**config.mk**
```make
export PLATFORM = ihp-sg13g2
export DESIGN_NAME = conversor_bin_bcd
export DESIGN_NICKNAME = d
export VERILOG_FILES = /design/src/rtl/div_pkg.sv /design/src/rtl/bcd_ajuste.sv /design/src/rtl/conversor_bin_bcd.sv
export SDC_FILE = /design/constraint.sdc
export NUM_CORES = 1
export LEC_CHECK = 0
export ABC_AREA = 1
export BUFFER_PORTS_ARGS = -buffer_cell sg13g2_buf_2
export CORE_MARGIN = 17
export CORE_UTILIZATION = 60
export CTS_CLUSTER_DIAMETER = 100
export DETAILED_ROUTE_END_ITERATION = 7
export PLACE_DENSITY_LB_ADDON = 0.12
export REMOVE_ABC_BUFFERS = 1
export SLEW_MARGIN = 20
export SYNTH_ARGS = -nofsm -noshare
export SYNTH_HDL_FRONTEND = slang
export SYNTH_SLANG_ARGS = --single-unit
```
**constraint.sdc**
```tcl
create_clock -name CLK -period 2 [get_ports CLK]
set_input_delay 0.4 -clock CLK [delete_from_list [all_inputs] [get_ports CLK]]
set_output_delay 0.4 -clock CLK [all_outputs]
set_load 0.05 [all_outputs]
```
**src/rtl/div_pkg.sv**
```systemverilog
`default_nettype none
// ============================================================================
// Module      : div_pkg
// Description : Shared types and constants for the divider / BCD output path.
// Revision    : 1.0 - initial release
// ============================================================================
package div_pkg;

    localparam int TAMANYO_DEF = 32;

    typedef enum logic [1:0] {
        IDLE   = 2'd0,
        CONV_Q = 2'd1,
        CONV_R = 2'd2,
        FIN    = 2'd3
    } estado_bcd_t;

    // Minimum decimal digits for a bits-wide unsigned value: ceil(bits*log10(2)).
    function automatic int digitos_bcd(input int bits);
        return (bits * 30103 + 99999) / 100000;
    endfunction

endpackage
`default_nettype wire

```
**src/rtl/bcd_ajuste.sv**
```systemverilog
`default_nettype none
// ============================================================================
// Module      : bcd_ajuste
// Description : Add-3 correction of every packed BCD digit that is >= 5.
// Revision    : 1.0 - initial release
// ============================================================================
module bcd_ajuste #(
    parameter int DIGITOS = 10
) (
    input  logic [4*DIGITOS-1:0] i_bcd,
    output logic [4*DIGITOS-1:0] o_bcd
);

    // Digits are corrected independently; no carry crosses a digit boundary.
    for (genvar g = 0; g < DIGITOS; g++) begin : g_digito
        assign o_bcd[4*g +: 4] = (i_bcd[4*g +: 4] >= 4'd5) ? (i_bcd[4*g +: 4] + 4'd3)
                                                            : i_bcd[4*g +: 4];
    end

endmodule
`default_nettype wire

```
**src/rtl/conversor_bin_bcd.sv**
```systemverilog
`default_nettype none
// ============================================================================
// Module      : conversor_bin_bcd
// Description : Sequential double-dabble conversion of quotient then remainder.
// Revision    : 1.0 - initial release
// ============================================================================
module conversor_bin_bcd
    import div_pkg::*;
#(
    parameter int tamanyo = TAMANYO_DEF,
    parameter int DIGITOS = digitos_bcd(tamanyo)
) (
    input  logic                 CLK,
    input  logic                 RSTa,
    input  logic                 Start,
    input  logic [tamanyo-1:0]   Coc,
    input  logic [tamanyo-1:0]   Res,
    output logic [4*DIGITOS-1:0] BCD_Coc,
    output logic [4*DIGITOS-1:0] BCD_Res,
    output logic                 Busy,
    output logic                 Done
);

    localparam int               CW       = $clog2(tamanyo + 1);
    localparam logic [CW-1:0]    C_ULTIMO = CW'(tamanyo - 1);
    localparam logic [CW-1:0]    C_UNO    = CW'(1);

    estado_bcd_t            estado_q, estado_d;
    logic [tamanyo-1:0]     bin_q, bin_d;
    logic [tamanyo-1:0]     res_q, res_d;
    logic [4*DIGITOS-1:0]   acc_q, acc_d;
    logic [CW-1:0]          cnt_q, cnt_d;
    logic [4*DIGITOS-1:0]   bcd_coc_q, bcd_coc_d;
    logic [4*DIGITOS-1:0]   bcd_res_q, bcd_res_d;
    logic                   busy_q, busy_d;
    logic                   done_q, done_d;

    logic [4*DIGITOS-1:0]   w_ajustado;
    logic [4*DIGITOS-1:0]   w_desplazado;

    bcd_ajuste #(
        .DIGITOS (DIGITOS)
    ) u_ajuste (
        .i_bcd (acc_q),
        .o_bcd (w_ajustado)
    );

    // One double-dabble step: corrected accumulator takes the binary MSB.
    assign w_desplazado = {w_ajustado[4*DIGITOS-2:0], bin_q[tamanyo-1]};

    always_comb begin
        estado_d  = estado_q;
        bin_d     = bin_q;
        res_d     = res_q;
        acc_d     = acc_q;
        cnt_d     = cnt_q;
        bcd_coc_d = bcd_coc_q;
        bcd_res_d = bcd_res_q;
        busy_d    = busy_q;
        done_d    = 1'b0;

        case (estado_q)
            IDLE: begin
                if (Start) begin
                    bin_d    = Coc;
                    res_d    = Res;
                    acc_d    = '0;
                    cnt_d    = '0;
                    busy_d   = 1'b1;
                    estado_d = CONV_Q;
                end
            end
            CONV_Q: begin
                acc_d = w_desplazado;
                bin_d = {bin_q[tamanyo-2:0], 1'b0};
                cnt_d = cnt_q + C_UNO;
                if (cnt_q == C_ULTIMO) begin
                    bcd_coc_d = w_desplazado;
                    acc_d     = '0;
                    bin_d     = res_q;
                    cnt_d     = '0;
                    estado_d  = CONV_R;
                end
            end
            CONV_R: begin
                acc_d = w_desplazado;
                bin_d = {bin_q[tamanyo-2:0], 1'b0};
                cnt_d = cnt_q + C_UNO;
                if (cnt_q == C_ULTIMO) begin
                    bcd_res_d = w_desplazado;
                    cnt_d     = '0;
                    busy_d    = 1'b0;
                    done_d    = 1'b1;
                    estado_d  = FIN;
                end
            end
            FIN: begin
                estado_d = IDLE;
            end
            default: begin
                estado_d = IDLE;
            end
        endcase
    end

    always_ff @(posedge CLK) begin
        if (RSTa) begin
            estado_q  <= IDLE;
            bin_q     <= '0;
            res_q     <= '0;
            acc_q     <= '0;
            cnt_q     <= '0;
            bcd_coc_q <= '0;
            bcd_res_q <= '0;
            busy_q    <= 1'b0;
            done_q    <= 1'b0;
        end else begin
            estado_q  <= estado_d;
            bin_q     <= bin_d;
            res_q     <= res_d;
            acc_q     <= acc_d;
            cnt_q     <= cnt_d;
            bcd_coc_q <= bcd_coc_d;
            bcd_res_q <= bcd_res_d;
            busy_q    <= busy_d;
            done_q    <= done_d;
        end
    end

    assign BCD_Coc = bcd_coc_q;
    assign BCD_Res = bcd_res_q;
    assign Busy    = busy_q;
    assign Done    = done_q;

endmodule
`default_nettype wire

```
; ---- After elaboration in Yosys (flattened, before gate mapping)
; Index checks and enable logic that the tools add are counted.
[op_classes]
eq_ne = 7
n_mux = 27
add_sub_neg = 11
order_cmp = 10
n_reduce_logical = 13
n_bitwise = 1
[ops]
columns = cell, n
row1 = $pmux W40 S3, 1
row2 = $pmux W32 S3, 1
row3 = $mux W40, 2
row4 = $mux W32, 2
row5 = $ge A4 B3 Y1 const B, 10
row6 = $add A4 B2 Y4 const B, 9
row7 = $mux W4, 9
row8 = $mux W6, 2
row9 = $pmux W6 S2, 1
row10 = $reduce_and A2 Y1, 5
row11 = $pmux W2 S4, 1
row12 = $add A6 B1 Y6 const B, 1
row13 = $eq A6 B5 Y1 const B, 1
row14 = $mux W2, 3
row15 = $ne A2 B2 Y1 const B, 3
row16 = $reduce_and A3 Y1, 2
row17 = $eq A2 B2 Y1 const B, 2
row18 = $reduce_bool A2 Y1, 2
row19 = $reduce_or A2 Y1, 2
row20 = $add A3 B2 Y3 const B, 1
row21 = $mux W1, 3
row22 = $mux W3, 1
row23 = $reduce_bool A3 Y1, 1
row24 = $eq A2 B1 Y1 const B, 1
row25 = 3 further kinds, 3
[word_totals]
out_inout_bits = 82
register_bits = 194
input_bits = 67
elab_cells = 78

; ---- Depth between registers and ports, before layout
; Gate-level depths: netlist (run 1).
[depth]
depth_word = 4
ltp_mapped = 12
depth_no_buf = 8

; ---- Modules after synthesis
; A second synthesis (run 1) with hierarchy kept.
[hier_totals]
hier_cells = 1179
area_unflattened_um2 = 18492.3
[modules_own_cells]
columns = module, area_each_um2, cells_each, seq_area_each_um2, instances
row1 = conversor_bin_bcd, 17048.0, 1039, 9503.8, 1
row2 = bcd_ajuste, 1444.3, 140, 0.0, 1

; ---- Worst setup path before layout (run 1)
; No wires, ideal clock.
[synth_path]
kind = input port to flip-flop
from = input port Start
to = register res_q[10]
setup_time_ns = 0.123
cell_stages = 6
setup_slack_ns = 0.890
required_time_ns = 1.877
n_path_buf = 3
arrival_ns = 0.987
cell_sequence = nand2_1 > buf_1 > nor2_1 > buf_2 > buf_2 > a21oi_1
[synth_between]
elab_chain_len = 1
[synth_lines]
columns = item, line_no
row1 = "start, declared", conversor_bin_bcd.sv:15  ; input logic Start,
row2 = $reduce_and A2 Y1 (no source line), n/a
row3 = "end signal, assigned", conversor_bin_bcd.sv:120  ; res_q <= res_d;
row4 = "end, declared", conversor_bin_bcd.sv:30  ; logic [tamanyo-1:0] res_q, res_d;
; No other way between the ends.
; A chain may end at the register's enable or synchronous reset.

; ---- Worst setup path in the final report (run 1)
[layout_path]
from = register estado_q[0]
to = register bin_q[31]
[layout_between]
elab_chain_len = 3
word_cells_on_any_way = 7
cone_classes = eq/ne (3) / mux (1) / reduce/logical (3)
[layout_lines]
columns = item, line_no
row1 = "start, declared", conversor_bin_bcd.sv:28  ; estado_bcd_t estado_q, estado_d;
row2 = "start signal, assigned", conversor_bin_bcd.sv:118  ; estado_q <= estado_d;
row3 = $eq A2 B2 Y1 (tied with other cells), conversor_bin_bcd.sv:62  ; case (estado_q)
row4 = $reduce_bool A3 Y1 (no source line) / $ne A2 B2 Y1 (equally long branches), n/a
row5 = $reduce_and A2 Y1 (no source line), n/a
row6 = "end signal, assigned", conversor_bin_bcd.sv:119  ; bin_q <= bin_d;
row7 = "end, declared", conversor_bin_bcd.sv:29  ; logic [tamanyo-1:0] bin_q, bin_d;
; Several ways; a longest one is shown, not always the timed one.

==> summary.md, run 1 <==
| Metric | Value |
|---|---|
| Status | finished with violations |
| Failing checks | max-fanout violations |
| Fmax | 593 MHz |
| Die W | 206 um |
| CP max FO | 8 |
| Hold Crit Start | Res[14] |
| Leak pwr | 574 nW |
| Crit end category | flip-flop |
| Ys flop type | dfrbpq_1 |
| Root Driver | buf_8 |
| Design Area, Final | 21900 um2 |
| FP Rows | 45 |
| Netlist Area Pre-Place | 17800 um2 |
| Cts repair resizes | 0 |
| Reg clk slew, reported paths | about 30 ps |
| Drt drc | 0 |
| Dominant cell type by area after synthesis | dfrbpq_1 |
| Fraction of layout cells with a size suffix above 1 | 14.7% |
| Vias in the first global route | 8753 |
| Metal3 WL | ~15 mm |
| Pwr dens | 433 nW/um2 |
| Tcrit/Tclk final | 84.3% |
| Synth top cells by count | 225 x nor2_1, 194 x dfrbpq_1, 153 x a21oi_1 |
| RSZ-0062 raised after global routing | false |
| Reg2Reg Setup Slack | 310 ps |
| Die Ht | between 200 and 250 um |
| Final WL | 34.3 mm |
| Worst Hold End | res_q[14] |
| Worst r2r path cells | 10 |
| Seq/Total Area, Yosys | 53.4% |
| Initial antenna violation count | 0 |
| Worst EP arrival | 1940 ps |
| Crit path kind | reg -> reg |
| Max-slew violations | 0 |
| Required @ worst endpoint | 2260 ps |
| Min-delay worst type | in -> reg |
| Tot GR Track Use | 10.8% |
| FF-to-FF End | bin_q[31] |
| PnR Total Power | 9.48 mW |
| H-Tree Depth | 5 |
| Number of routed nets with antenna violations | 0 |
| Final hold violation count | 0 |
| Minimum clock period | 1690 ps |
| DRT iter0 DRCs | 398 |
| Diode count | 0 |
| Final Setup Violations | 0 |
| Area contributors post-synth | dfrbpq_1 53%, nor2_1 9.2%, a21oi_1 7.8% |
| HPWL after DPL | 26.2 mm |
| FILL cells | 1382 |
| Distinct cells, synth | 23 |
| Top cell type's share of synthesized area | 53.4% |
| CTS buffer count | a little under 50 |
| Vias per cell | about 5.4 |
| Nets | 1648 |
| Placed Area | 20400 um2 |
| Avg Cell Area, Syn | 15.5 um2 |
| Drt pass-1 iters | 5 |
| Wire per inst | 21.7 um |
| Clock Sinks | just under 200 |
| Largest net degree at the start of global routing | 17 |
| First-pass GRT wire length | 54.6 mm |
| Startpoint Class | flip-flop |
| Metal2 WL | between 15 and 20 mm |
| Max-slew headroom | slightly above 80% |
| Total grt overflow | 0 |
| Post-CTS setup buffers | 0 |
| Ports | 149 |
| Reg2reg start | estado_q[0] |
| Via count | ~8500 |
| Well Taps | 0 |
| CP Launch Point | estado_q[0] |
| Worst-skew pair later-pin latency | ~370 ps |
| Synthesis warning total | 1 |
| Skew final | 7.10 ps |
| CORE AREA | approximately 29000 um2 |
| Count leader, synth | nor2_1 |
| IO buf count | 148 |
| Clk buf depth | 3 |
| Slew @ Worst Pin | between 400 and 500 ps |
| Final GP Congestion | 0.494 |
| Maximum VDD drop | 17.6 mV |
| P&R area growth vs syn | 22.9% |
| Wire length on Metal4 | 959 um |
| Max-fanout violation count | 1 |
| Max-Cap Viols | 0 |
| Die area | 42600 um2 |
| Max Used Layer | Metal4 |
| Yosys reg bits | 194 |
| Hold path cells | 3 |
| Syn Inst Count | 1147 |
| Clock tree from TritonCTS | done |
| Post-CTS Hold Buffers | 0 |
| Initial Util | 60.9% |
cells in the final DEF (no fill, tap or decap), drive strengths merged, types with 9 or more instances in the layout:
| cell | n |
|---|---|
| buf | 323 |
| nor2 | 225 |
| dfrbpq | 194 |
| tiehi | 194 |
| a21oi | 153 |
| nand2 | 140 |
| o21ai | 110 |
| inv | 91 |
| nor3 | 63 |
| nor2b | 32 |
| nand4 | 31 |
| xnor2 | 10 |
| xor2 | 9 |
worst max path at each step:
| stage | slack [ps] | endpoint |
|---|---|---|
| 2_1_floorplan | -920 | cnt_q[5] |
| 3_3_place_gp | 320 | bin_q[31] |
| 3_5_place_dp | 280 | bin_q[31] |
| 4_1_cts | 270 | bin_q[31] |
| 5_1_grt | 110 | bin_q[31] |
| 6_report | 310 | bin_q[31] |
layer usage:
| metal | vias to the layer above | track usage, % |
|---|---|---|
| Metal5 | - | 0 |
| Metal1 | 4568 | - |
| Metal4 | 0 | 0.177 |
| Metal2 | 3759 | 27.1 |
| Metal3 | 172 | 17.0 |
per-stage QoR:
| stage | hold slack, ps | cells | util [%] | worst slack [ps] | setup TNS [ps] |
|---|---|---|---|---|---|
| after global placement | 283 | 1529 | 69.7 | 325 | 0 |
| after CTS | 165 | 1581 | 74.9 | 272 | 0 |
| after global routing | 166 | 1581 | 74.9 | 113 | 0 |
| final | 190 | 1581 | 74.9 | 314 | 0 |
| after floorplan | 272 | 1256 | - | -918 | -87510 |
| after detailed placement | 289 | 1530 | 69.7 | 281 | 0 |
registers in the layout, indices dropped and copies added (netlist names):
name,count
bin_q,32
Done,1
BCD_Res,40
estado_q,2
Busy,1
acc_q,40
res_q,32
cnt_q,6
BCD_Coc,40
critical path, cell delays in order, from the launching register on:
cell and delay [ps]:
dfrbpq_1 170, inv_2 40, nor2_1 290, nor2_1 260
buf_1 190, buf_1 190, buf_1 160, o21ai_1 60
nand2_1 90, nor2_1 80, nor2b_1 40
where the power goes:
part	switching, mW	internal [mW]
Combinational	0.321	0.172
Sequential	0.0340	5.41
Clock	1.16	2.38
cell type report:
| class | count | area [um2] | share of cell area, % |
|---|---|---|---|
| Clock buffer | 49 | 1500 | 6.87 |
| Multi-Input combinational cell | 779 | 6640 | 30.3 |
| Timing Repair Buffer | 274 | 2310 | 10.6 |
| Sequential cell | 194 | 9500 | 43.4 |
| Tie cell | 194 | 1410 | 6.43 |
| Inverter | 89 | 513 | 2.35 |
| Clock inverter | 2 | 10.9 | 0.0497 |
cell families (layout without fill, tap and decap cells):
kind of cell	count (synthesis)	count (layout)	synth area share, %
buffers and inverters	173	414	9.35
XOR/XNOR	19	19	1.55
AO/OA/AOI/OAI	267	267	13.6
other	1	194	0.0407
AND/OR/NAND/NOR	493	493	22.1
flip-flops	194	194	53.4
(Power assumes the default switching activity.)
==> inputs of run 2 (changes only) <==
Settings changed: CORE_UTILIZATION 60 to 52.
Clock period 2 ns to 1.39 ns, I/O delays scaled along.
==> summary.md, run 2 (same netlist as run 1, synthesis figures left out) <==
| Metric | Value |
|---|---|
| Max-fanout violation count | 1 (unchanged) |
| Setup TNS Final | 0 ps (unchanged) |
| Initial Util | 53.3% (-7.7 points) |
| Total grt overflow | 0 (unchanged) |
| Hold Crit Start | Res[18] |
| CTS buffer count | 49 (unchanged) |
| Min-delay worst type | in -> reg |
| Max-slew violations | 0 (unchanged) |
| Placed Area | 20800 um2 (+1.9%) |
| Hold WS | 65.6 ps (-124 ps) |
| Metal3 Use GR | 15.6% (-1.4 points) |
| Tcrit/Tclk final | 92.6% (+8.3 points) |
| Clock tree from TritonCTS | done |
| Final Setup Violations | 0 (unchanged) |
| Die area | 48000 um2 (+13%) |
| Fin cells | 1611 (+1.9%) |
| Final WL | 34.7 mm (+1.3%) |
| Skew final | 5.51 ps (-1.60 ps) |
| Post-CTS Hold Buffers | 0 (unchanged) |
| Busiest grt layer | Metal2 |
| Leak pwr | 806 nW (+40%) |
| Clock Sinks | 194 (unchanged) |
| Initial antenna violation count | 0 (unchanged) |
| Metal4 global-route usage | 0.0275% (-0.15 points) |
| HPWL after DPL | 26.9 mm (+2.5%) |
| Most frequent cells in the layout | 223 x nor2_1, 194 x tiehi, 193 x dfrbpq_1 |
| FP Rows | 48 (+6.7%) |
| Slew @ Worst Pin | 215 ps (-234 ps) |
| Vias in the first global route | 8934 (+2.1%) |
| Design Area, Final | 22400 um2 (+2.2%) |
| Largest net degree at the start of global routing | 17 (unchanged) |
| Diode count | 0 (unchanged) |
| Root Driver | buf_8 |
| Minimum clock period | 1290 ps (-399 ps) |
| Startpoint Class | flip-flop |
| Wire per inst | 21.5 um (-0.60%) |
| Via count | 8392 (-1.3%) |
| Crit path kind | reg -> reg |
| Status | finished with violations |
| RSZ-0062 raised after global routing | true |
| H-Tree Depth | 5 (unchanged) |
| IO buf count | 148 (unchanged) |
| First-pass GRT wire length | 55.4 mm (+1.3%) |
| Layout Utilization | 66.9% (-8.0 points) |
| Metal2 Track Usage GR | 23.9% (-3.2 points) |
| Worst-skew pair later-pin latency | 370 ps (about the same) |
| CP max FO | 8 (unchanged) |
| Tot GR Track Use | 9.67% (-1.1 points) |
| Failing checks | max-fanout violations |
| Fmax | 777 MHz (+31%) |
| Pwr dens | 613 nW/um2 (+42%) |
| Max-slew headroom | 91.4% (+9.3 points) |
| Placed cell count | 1555 (+1.6%) |
| Well Taps | 0 (unchanged) |
| Vias per cell | 5.21 (-3.1%) |
| Maximum VDD drop | 10.1 mV (-43%) |
| Nets | 1678 (+1.8%) |
| Reg2reg start | estado_q[0] |
| Reg clk slew, reported paths | 30 ps (about the same) |
| Drt drc | 0 (unchanged) |
| Die Ht | 219 um (+6.2%) |
| Final GP Congestion | 0.515 (+4.3%) |
| Ports | 149 (unchanged) |
| Commonest non-fill, non-tap cell in the layout | nor2_1 |
| Required @ worst endpoint | 1640 ps (-620 ps) |
| P&R area growth vs syn | 25.6% |
| Drt pass-1 iters | 4 (-1) |
| DRT iter0 DRCs | 349 (-12%) |
| Die W | 219 um (+6.2%) |
| Fraction of layout cells with a size suffix above 1 | 16.7% (+2.0 points) |
| Max-Cap Viols | 0 (unchanged) |
| CP Launch Point | estado_q[0] |
| Worst EP arrival | 1530 ps (-410 ps) |
| Final hold violation count | 0 (unchanged) |
| Number of routed nets with antenna violations | 0 (unchanged) |
| Clk buf depth | 3 (unchanged) |
| Crit end category | flip-flop |
| CORE AREA | 33400 um2 (+14%) |
## run 2: changes by cell type in the layout (fill, tap and decap cells not counted), sizes merged
cell / previous run / this run
buf: 323 / 353
## run 2: what timing repair did
item,4_1_cts,5_1_grt
setup buffers,0,5
setup endpoints to repair,0,84
resized for setup,0,17
## run 2: routing by layer
metal	vias up	wire length, um
Metal1	4634	-
Metal2	3637	18700
Metal3	119	15400
Metal4	2	643
Metal5	-	6
## run 2: final timing paths
kind                    end  slack, ps  depth (start not counted)
hold / removal    res_q[18]         70                          3
setup / recovery   bin_q[5]        100                          9
setup reg to reg   bin_q[5]        100                          9
hold reg to reg    bin_q[0]        300                          2
## run 2: per-stage QoR
stage | setup WS [ps] | power (mW)
final | 103 | 13.7
after global routing | -16.2 | 14.1
after CTS | 47.4 | 13.8
after detailed placement | 85.5 | 8.63
after global placement | 83.3 | 8.61
after floorplan | -1410 | 8.29
## run 2: critical path, cell delays in order, from the launching register on
cell and delay, ps:
dfrbpq_1 180, inv_2 30, nor2_1 160, buf_2 180, buf_1 160, buf_2 160
nand4_1 130, nand2_1 60, nor2_1 50, nor2b_1 60
## run 2: power by group
part / total [mW] / internal, mW / switching (mW)
registers: 7.82 / 7.78 / 0.0438
logic: 0.760 / 0.287 / 0.472
clock network: 5.13 / 3.42 / 1.71
## run 2: area by class of cell
cell class | instances | area [um2]
Clock buffer | 49 | 1500
Clock inverter | 2 | 10.9
Fill cell | 1735 | 11100
Inverter | 89 | 513
Multi-Input combinational cell | 779 | 6650
Sequential cell | 194 | 9510
Tie cell | 194 | 1410
Timing Repair Buffer | 304 | 2790
